===== src/rtl/mem_bus_arbiter_pkg.sv =====
// Shared types and default widths for the two-port memory bus arbiter.
package mem_bus_pkg;

    localparam int DEF_ADDR_W = 12;
    localparam int DEF_DATA_W = 8;

    typedef enum logic [1:0] {
        IDLE,
        ISSUE,
        WAIT
    } state_t;

    typedef logic port_t;

endpackage


===== src/rtl/mem_bus_arbiter_rr_pick.sv =====
// Combinational round-robin winner select with a bounded lock extension.
module rr_pick
    import mem_bus_pkg::*;
#(
    parameter int MAX_LOCK = 4,
    parameter int CNT_W    = $clog2(MAX_LOCK + 1)
) (
    input  logic [1:0]       req,
    input  logic [1:0]       lock,
    input  port_t            last_grant,
    input  logic [CNT_W-1:0] lock_count,
    output logic             any,
    output port_t            winner,
    output logic [CNT_W-1:0] next_count
);

    localparam logic [CNT_W-1:0] MAX_C = CNT_W'(MAX_LOCK);

    logic hold;

    always_comb begin
        any  = |req;
        hold = lock[last_grant] && (lock_count < MAX_C);
        if (req == 2'b01) begin
            winner = 1'b0;
        end else if (req == 2'b10) begin
            winner = 1'b1;
        end else if (hold) begin
            winner = last_grant;
        end else begin
            winner = ~last_grant;
        end

        // Only a repeat grant to a port still asking for lock keeps counting.
        if ((winner == last_grant) && lock[winner]) begin
            next_count = (lock_count == MAX_C) ? MAX_C : lock_count + 1'b1;
        end else begin
            next_count = '0;
        end
    end

endmodule


===== src/rtl/mem_bus_arbiter.sv =====
// Two-requester arbiter issuing one registered memory access at a time.
module mem_bus_arbiter
    import mem_bus_pkg::*;
#(
    parameter int ADDR_W      = DEF_ADDR_W,
    parameter int DATA_W      = DEF_DATA_W,
    parameter int MEM_LATENCY = 1,
    parameter int MAX_LOCK    = 4
) (
    input  logic              clock,
    input  logic              resetN,
    input  logic              req0,
    input  logic              lock0,
    input  logic              we0,
    input  logic [ADDR_W-1:0] addr0,
    input  logic [DATA_W-1:0] wdata0,
    output logic              gnt0,
    output logic              valid0,
    output logic [DATA_W-1:0] rdata0,
    input  logic              req1,
    input  logic              lock1,
    input  logic              we1,
    input  logic [ADDR_W-1:0] addr1,
    input  logic [DATA_W-1:0] wdata1,
    output logic              gnt1,
    output logic              valid1,
    output logic [DATA_W-1:0] rdata1,
    output logic              memEnable,
    output logic              memWrite,
    output logic [ADDR_W-1:0] memAddr,
    output logic [DATA_W-1:0] memWdata,
    input  logic [DATA_W-1:0] memRdata
);

    localparam int CNT_W = $clog2(MAX_LOCK + 1);
    localparam logic [1:0] LAST_WAIT = 2'(MEM_LATENCY - 1);

    state_t            state_q, state_d;
    logic [1:0]        wait_q, wait_d;
    port_t             owner_q, owner_d;
    port_t             last_q, last_d;
    logic [CNT_W-1:0]  lcnt_q, lcnt_d;
    logic              op_wr_q, op_wr_d;
    logic              en_q, en_d;
    logic              wr_q, wr_d;
    logic [ADDR_W-1:0] addr_q, addr_d;
    logic [DATA_W-1:0] wdata_q, wdata_d;
    logic [1:0]        gnt_q, gnt_d;
    logic [1:0]        valid_q, valid_d;
    logic [DATA_W-1:0] rd0_q, rd0_d;
    logic [DATA_W-1:0] rd1_q, rd1_d;

    logic              any;
    port_t             winner;
    logic [CNT_W-1:0]  next_count;

    rr_pick #(
        .MAX_LOCK (MAX_LOCK),
        .CNT_W    (CNT_W)
    ) u_pick (
        .req        ({req1, req0}),
        .lock       ({lock1, lock0}),
        .last_grant (last_q),
        .lock_count (lcnt_q),
        .any        (any),
        .winner     (winner),
        .next_count (next_count)
    );

    always_ff @(posedge clock) begin
        if (!resetN) begin
            state_q <= IDLE;
            wait_q  <= '0;
            owner_q <= 1'b0;
            last_q  <= 1'b1;
            lcnt_q  <= '0;
            op_wr_q <= 1'b0;
            en_q    <= 1'b0;
            wr_q    <= 1'b0;
            addr_q  <= '0;
            wdata_q <= '0;
            gnt_q   <= '0;
            valid_q <= '0;
            rd0_q   <= '0;
            rd1_q   <= '0;
        end else begin
            state_q <= state_d;
            wait_q  <= wait_d;
            owner_q <= owner_d;
            last_q  <= last_d;
            lcnt_q  <= lcnt_d;
            op_wr_q <= op_wr_d;
            en_q    <= en_d;
            wr_q    <= wr_d;
            addr_q  <= addr_d;
            wdata_q <= wdata_d;
            gnt_q   <= gnt_d;
            valid_q <= valid_d;
            rd0_q   <= rd0_d;
            rd1_q   <= rd1_d;
        end
    end

    always_comb begin
        state_d = state_q;
        wait_d  = wait_q;
        owner_d = owner_q;
        last_d  = last_q;
        lcnt_d  = lcnt_q;
        op_wr_d = op_wr_q;
        en_d    = 1'b0;
        wr_d    = 1'b0;
        addr_d  = addr_q;
        wdata_d = wdata_q;
        gnt_d   = '0;
        valid_d = '0;
        rd0_d   = rd0_q;
        rd1_d   = rd1_q;

        unique case (state_q)
            IDLE: begin
                if (any) begin
                    state_d        = ISSUE;
                    owner_d        = winner;
                    last_d         = winner;
                    lcnt_d         = next_count;
                    op_wr_d        = winner ? we1 : we0;
                    en_d           = 1'b1;
                    wr_d           = winner ? we1 : we0;
                    addr_d         = winner ? addr1 : addr0;
                    wdata_d        = winner ? wdata1 : wdata0;
                    gnt_d[winner]  = 1'b1;
                end
            end
            ISSUE: begin
                state_d = WAIT;
                wait_d  = '0;
            end
            WAIT: begin
                if (wait_q == LAST_WAIT) begin
                    state_d          = IDLE;
                    valid_d[owner_q] = 1'b1;
                    // Writes leave the port's read data untouched.
                    if (!op_wr_q) begin
                        if (owner_q) rd1_d = memRdata;
                        else         rd0_d = memRdata;
                    end
                end else begin
                    wait_d = wait_q + 2'd1;
                end
            end
            default: state_d = IDLE;
        endcase
    end

    assign gnt0      = gnt_q[0];
    assign gnt1      = gnt_q[1];
    assign valid0    = valid_q[0];
    assign valid1    = valid_q[1];
    assign rdata0    = rd0_q;
    assign rdata1    = rd1_q;
    assign memEnable = en_q;
    assign memWrite  = wr_q;
    assign memAddr   = addr_q;
    assign memWdata  = wdata_q;

endmodule

===== config.mk =====
export PLATFORM = asap7
export DESIGN_NAME = mem_bus_arbiter
export DESIGN_NICKNAME = d
export VERILOG_FILES = /design/src/rtl/mem_bus_arbiter_pkg.sv /design/src/rtl/mem_bus_arbiter_rr_pick.sv /design/src/rtl/mem_bus_arbiter.sv
export SDC_FILE = /design/constraint.sdc
export NUM_CORES = 1
export LEC_CHECK = 0
export BUFFER_PORTS_ARGS = -buffer_cell BUFx2_ASAP7_75t_R
export CAP_MARGIN = 5
export CORE_UTILIZATION = 46
export CORNER = BC
export CTS_BUF_LIST = BUFx8_ASAP7_75t_R
export CTS_CLUSTER_SIZE = 8
export DETAILED_ROUTE_END_ITERATION = 16
export MAX_ROUTING_LAYER = M5
export PLACE_DENSITY = 0.83
export SLEW_MARGIN = 20
export SYNTH_ARGS = -nofsm -noshare
export SYNTH_HDL_FRONTEND = slang
export SYNTH_SLANG_ARGS = --single-unit

===== constraint.sdc =====
# times in ps, capacitances in fF
create_clock -name clock -period 160 [get_ports clock]
set_input_delay 32 -clock clock [delete_from_list [all_inputs] [get_ports clock]]
set_output_delay 32 -clock clock [all_outputs]
set_load 2 [all_outputs]

==> flow_metrics.tcl, run 1 <==
set metrics [dict create \
    fin_crit_sh 1.04 \
    vias_per_cell 6.24 \
    cp_max_fo 9 \
    gr-total-overflow 0 \
    clock-sinks 52 \
    rsz0062_at_grt "yes" \
    final_cells 398 \
    synth.distinct_cells 28 \
    cp_data_arrival_time_ps 202 \
    synth.net_count 273 \
    hp-class "in2reg" \
    setup_slack_ps -6.56 \
    dp.cells 384 \
    drc 0 \
    min_period_ps 167 \
    gp_congestion 0.557 \
    cts_root_buf "BUFx8" \
    violations "setup timing" \
    hold_viol_final 0 \
    cts_buffers 5 \
    drt_first_pass_iters 3 \
    ys.flop_type "DFFHQNx1" \
    maxCapViolCount 0 \
    avgSynthCellArea_um2 0.140 \
    synth-seq-cells 52 \
    initial_core_util 0.480 \
    rows 29 \
    io_pins 98 \
    relSlewSlack 0.839 \
    wl_per_cell_um 1.69 \
    postRouteWirelength_um 674 \
    worstMarginPinSlew_ps 51.6 \
    grt_start_max_net_pins 27 \
    yosys.area.top_type "DFFHQNx1" \
    max_freq_mhz 6000 \
    crit_path_top_delay_cell "DFFHQNx2" \
    numPortBuffers 97 \
    die_x_um 10.1 \
    pwr_density_cell_mw_per_mm2 27400 \
    yosysMostFrequentCell "INVx1" \
    grt_pass1_vias 2419 \
    track_usage 0.102 \
    path_cells "AND2x4 > OA21x2 > NAND2x2 > BUFx6f > NOR3x2 > BUFx6f > AO222x2" \
    syn-cell-area_um2 30.4 \
    whs_ps 8.07 \
    area.growth.synth_to_final_pct 41.0 \
    synthTopCellsByCount "INVx1 (54), DFFHQNx1 (52), AO21x1 (21), AO222x2 (20), OA211x2 (20)" \
    worst_path_most_repeated_cell "BUFx6f" \
    hpwl_um 525 \
    finClkSkew_ps 2.68 \
    cts_tree "built" \
    r2r-start "state_q[0]" \
    postRouteAntennaNets 0 \
    drive_above_1_share 0.585 \
    crit_buf_inv 2 \
    hold_path_startpoint "we0" \
    grt_pass1_wl_um 1030 \
    setup_viol 26 \
    maxSlewViolCount 0 \
    worst-setup-path-type "reg2reg" \
    outcome "finished with violations" \
    end_kind "flip-flop" \
    first_iter_violations 90 \
    critical_path.max_stage_delay_ps 44 \
    vdd_drop_max_v 0.00709 \
    core_um2 63.4 \
    netlist.area_leader.share 0.498 \
    critPathLaunch "state_q[0]" \
    clock_tree.buffer_depth 2 \
    n_antenna_cell 0 \
    crit_required_ps 195 \
    htreeDepth 2 \
    fillCellCount 338 \
    p_leak_nw 28.3 \
    fin_nets 395 \
    yosys-top-cells-area "DFFHQNx1 (50%), AO222x2 (11%), INVx1 (7.8%), OA211x2 (7.7%), AO21x1 (6.0%)" \
    yosys_warnings 1 \
    die_area_um2 103 \
    async_flop_share 0 \
    clkTransAtPathRegs_ps 14 \
    synthCells 217 \
    vias 2485 \
    critPathTopFamily "compound AO/OA/AOI/OAI gates" \
    die_h_um 10.1 \
    seq_area_frac_synth 0.498 \
    startpoint_type "flip-flop" \
    clk_latency_ps 38 \
]
-- flip-flops by register name (all words and copies together), names as in the netlist --
signal	count
memAddr	12
last_q	1
memWdata	8
memWrite	1
lcnt_q	3
rdata0	8
gnt_q	2
wait_q	2
memEnable	1
rdata1	8
valid_q	2
owner_q	1
op_wr_q	1
state_q	2
-- where the power goes --
| group | switching, mW | internal, mW | total [mW] |
|---|---|---|---|
| sequential | 0.0151 | 0.552 | 0.567 |
| clock | 0.159 | 0.176 | 0.334 |
| combinational | 0.126 | 0.151 | 0.277 |
| total | 0.300 | 0.878 | 1.18 |
-- area by class of cell --
| class | instances | area, um^2 | area share |
|---|---|---|---|
| tap | 58 | 1.69 | 0.0394 |
| multi-input combinational | 101 | 12.5 | 0.291 |
| timing repair buffer | 124 | 9.90 | 0.231 |
| clock buffer | 6 | 1.05 | 0.0245 |
| sequential | 52 | 15.2 | 0.354 |
| clock inverter | 2 | 0.131 | 0.00306 |
| inverter | 55 | 2.46 | 0.0574 |
-- worst register-to-register path, delay by kind of cell, from the launching register on --
kind | cells | stage delay, ps
and+or+nand+nor | 3 | 41
buffers and inverters | 2 | 34
DFF | 1 | 44
AOI/OAI and AO/OA | 2 | 47
-- kinds of logic (layout without fill, tap and decap cells) --
group | count (synthesis) | in the layout | share of synthesized area
AND/OR/NAND/NOR | 22 | 25 | 0.0723
adder cells (fa/ha/maj) | 2 | 2 | 0.00862
XOR/XNOR | 1 | 1 | 0.00527
flip-flops | 52 | 52 | 0.498
buffers and inverters | 67 | 187 | 0.117
AO/OA/AOI/OAI | 73 | 73 | 0.299
-- cell usage in the layout (no fill, tap or decap) --
master	count
AO222x2	20
XOR2x2	1
AND2x6	1
OAI21x1	1
INVx4	2
BUFx2	97
AO21x1	21
AND4x1	1
OA21x2	4
OR3x1	1
AND3x1	7
DFFHQNx1	51
NAND2x2	3
BUFx6f	8
INVx2	1
AO32x1	2
BUFx8	6
AND4x2	1
OR2x2	1
AND2x4	5
AOI21x1	2
BUFx3	19
AO22x2	1
AND2x2	4
INVx1	54
DFFHQNx2	1
OA211x2	20
OA22x2	1
NOR3x2	1
MAJx2	2
AO221x1	1
-- worst paths after layout --
check             cells past startpoint         end  slack, ps
hold reg to reg                       2      last_q         47
hold / removal                        2    memWrite          8
setup reg to reg                      7  memAddr[5]         -7
setup / recovery                      7  memAddr[5]         -7
-- what timing repair did --
action | CTS | global route
gates resized for setup | 5 | 6
setup buffers | 0 | 2
endpoints found under the setup margin | 36 | 40
gates cloned | 1 | 3
pin swaps | 0 | 22
hold buffers | 0 | 0
-- through the flow --
stage | setup TNS, ps | cell area (um^2) | total power [mW] | util | setup WS [ps]
after floorplan | -382 | 30.7 | 0.744 | - | -16.0
after global placement | -338 | 40.7 | 0.843 | 0.642 | -10.3
after detailed placement | -399 | 40.7 | 0.846 | 0.642 | -13.4
after CTS | -218 | 42.1 | 1.17 | 0.664 | -8.25
after global routing | -260 | 42.9 | 1.21 | 0.677 | -12.0
final | -102 | 42.9 | 1.18 | 0.677 | -6.56
-- layer usage --
layer	global-route usage	wire (um)	vias to the layer above	part of all wire
M7	-	0	-	0
M6	-	0	0	0
M4	0.0276	63	79	0.093
M5	0.0452	70	0	0.10
M3	0.159	311	167	0.46
M1	-	-	1005	-
M2	0.152	229	1234	0.34
Power figures use the tool's default switching activity.
==> run 2: changes to the inputs <==
--- a/config.mk
+++ b/config.mk
@@ -7,6 +7,7 @@
 export LEC_CHECK = 0
 export BUFFER_PORTS_ARGS = -buffer_cell BUFx2_ASAP7_75t_R
 export CAP_MARGIN = 5
+export CORE_ASPECT_RATIO = 0.7
 export CORE_UTILIZATION = 46
 export CORNER = BC
 export CTS_BUF_LIST = BUFx8_ASAP7_75t_R
==> run 2 against run 1 <==
The flow still finishes with violations (setup timing). Die area rose by 0.50%. Worst setup slack got worse by 0.22 ps. Clock power rose by 9.0%. Non-clock buffer count rose by 8. Critical endpoint is now memWdata[7]. Worst hold slack got worse by 0.57 ps. Maximum frequency fell by 0.13%. Final cell count did not move. Sequential power barely moved.
==> flow_metrics.tcl, run 2 (synthesized netlist as in run 1, its figures left out) <==
set metrics [dict create \
    crit_required_ps 196 \
    setup_viol 38 \
    cts_buffers 5 \
    worst-setup-path-type "reg2reg" \
    cp_data_arrival_time_ps 202 \
    htreeDepth 2 \
    first_iter_violations 66 \
    track_usage 0.119 \
    drt_first_pass_iters 4 \
    setup_slack_ps -6.79 \
    rows 24 \
    drive_above_1_share 0.597 \
    die_x_um 11.7 \
    min_period_ps 167 \
    rsz0062_at_grt "yes" \
    ff2ff_path_depth 6 \
    grt_pass1_wl_um 1200 \
    grt_start_max_net_pins 26 \
    worstMarginPinSlew_ps 44.6 \
    layout_commonest_cell "BUFx2" \
    clock-sinks 52 \
    cts_tree "built" \
    violations "setup timing" \
    vias 2666 \
    fin_crit_sh 1.04 \
    io_pins 98 \
    fillCellCount 300 \
    clk_latency_ps 37 \
    clkTransAtPathRegs_ps 14 \
    m4WireLength_um 95 \
    die_h_um 8.81 \
    min_delay_path_depth 2 \
    initial_core_util 0.486 \
    max_freq_mhz 6000 \
    maxSlewViolCount 0 \
    vdd_drop_max_v 0.0108 \
    critPathTopFamily "compound AO/OA/AOI/OAI gates" \
    die_area_um2 103 \
    pwr_density_cell_mw_per_mm2 27900 \
    fin_nets 405 \
    drc 0 \
    postRouteAntennaNets 0 \
    gp_congestion 0.555 \
    area.growth.synth_to_final_pct 43.7 \
    end_kind "flip-flop" \
    vias_per_cell 6.70 \
    p_leak_nw 29.0 \
    hpwl_um 542 \
    hp-class "in2reg" \
    outcome "finished with violations" \
    clock_tree.buffer_depth 2 \
    core_um2 62.6 \
    cp_max_fo 6 \
    ctsHoldBuffers 0 \
    wl_per_cell_um 1.96 \
    hold_viol_final 0 \
    routed-wl-m3_um 319 \
    largest_reg_flops 12 \
    cts_root_buf "BUFx8" \
    critical_path.max_stage_delay_ps 43 \
    dp.cells 373 \
    grt_pass1_vias 2485 \
    relSlewSlack 0.861 \
    cp.depth 6 \
    crit_path_top_delay_cell "DFFHQNx1" \
    finClkSkew_ps 2.14 \
    n_antenna_cell 0 \
    final_cell_mix "BUFx2 (97), INVx1 (52), DFFHQNx1 (50), BUFx3 (27), AO21x1 (21)" \
    wl_m2_um 289 \
    gr-total-overflow 0 \
    crit_buf_inv 2 \
    startpoint_type "flip-flop" \
    postRouteWirelength_um 782 \
    numPortBuffers 97 \
    maxCapViolCount 0 \
    path_cells "INVx2 > AND3x1 > OA22x2 > BUFx6f > OA21x2 > AO222x2" \
    final_cells 398 \
    p_total_mw 1.22 \
]
run 2: layer usage:
| layer | vias up | part of all wire | GRT usage |
|---|---|---|---|
| M1 | 1030 | - | - |
| M2 | 1341 | 0.37 | 0.203 |
| M3 | 214 | 0.41 | 0.155 |
| M4 | 81 | 0.12 | 0.0432 |
| M5 | 0 | 0.098 | 0.0528 |
| M6 | 0 | 0 | - |
| M7 | - | 0 | - |
run 2: path summary, 6_finish.rpt:
| kind | startpoint | slack, ps | endpoint |
|---|---|---|---|
| worst max-delay path | last_q | -7 | memWdata[7] |
| worst min register to register | memAddr[11] | 50 | memAddr[11] |
| worst max register to register | last_q | -7 | memWdata[7] |
| worst min-delay path | we0 | 8 | memWrite |
run 2: final cells by class:
class	count	area (um^2)	area share
Sequential cell	52	15.2	0.347
Timing Repair Buffer	132	10.6	0.242
Clock inverter	1	0.0729	0.00167
Tap cell	48	1.40	0.0320
Multi-Input combinational cell	103	12.8	0.293
Clock buffer	7	1.22	0.0280
Inverter	55	2.48	0.0567
run 2: report_power, final:
| group | switching [mW] | internal [mW] | total (mW) |
|---|---|---|---|
| Clock | 0.162 | 0.201 | 0.364 |
| Sequential | 0.0140 | 0.552 | 0.566 |
| Combinational | 0.136 | 0.156 | 0.292 |
| Total | 0.313 | 0.909 | 1.22 |
run 2: through the flow:
stage / setup TNS (ps) / hold WS, ps / instance area (um^2) / utilization / worst slack (ps)
final: -200 / 7.50 / 43.7 / 0.698 / -6.79
after global routing: -353 / 6.58 / 43.7 / 0.698 / -11.3
after CTS: -122 / 7.13 / 43.3 / 0.691 / -5.04
after detailed placement: -684 / 47.5 / 40.1 / 0.640 / -23.9
after global placement: -579 / 47.2 / 40.1 / 0.640 / -21.1
after floorplan: -382 / 34.5 / 30.7 / - / -16.0
run 2: timing repair:
action	4_1_cts	5_1_grt
setup endpoints to repair	40	42
pin swaps	23	4
resized for setup	5	8
setup buffers	10	2
gates cloned	5	0
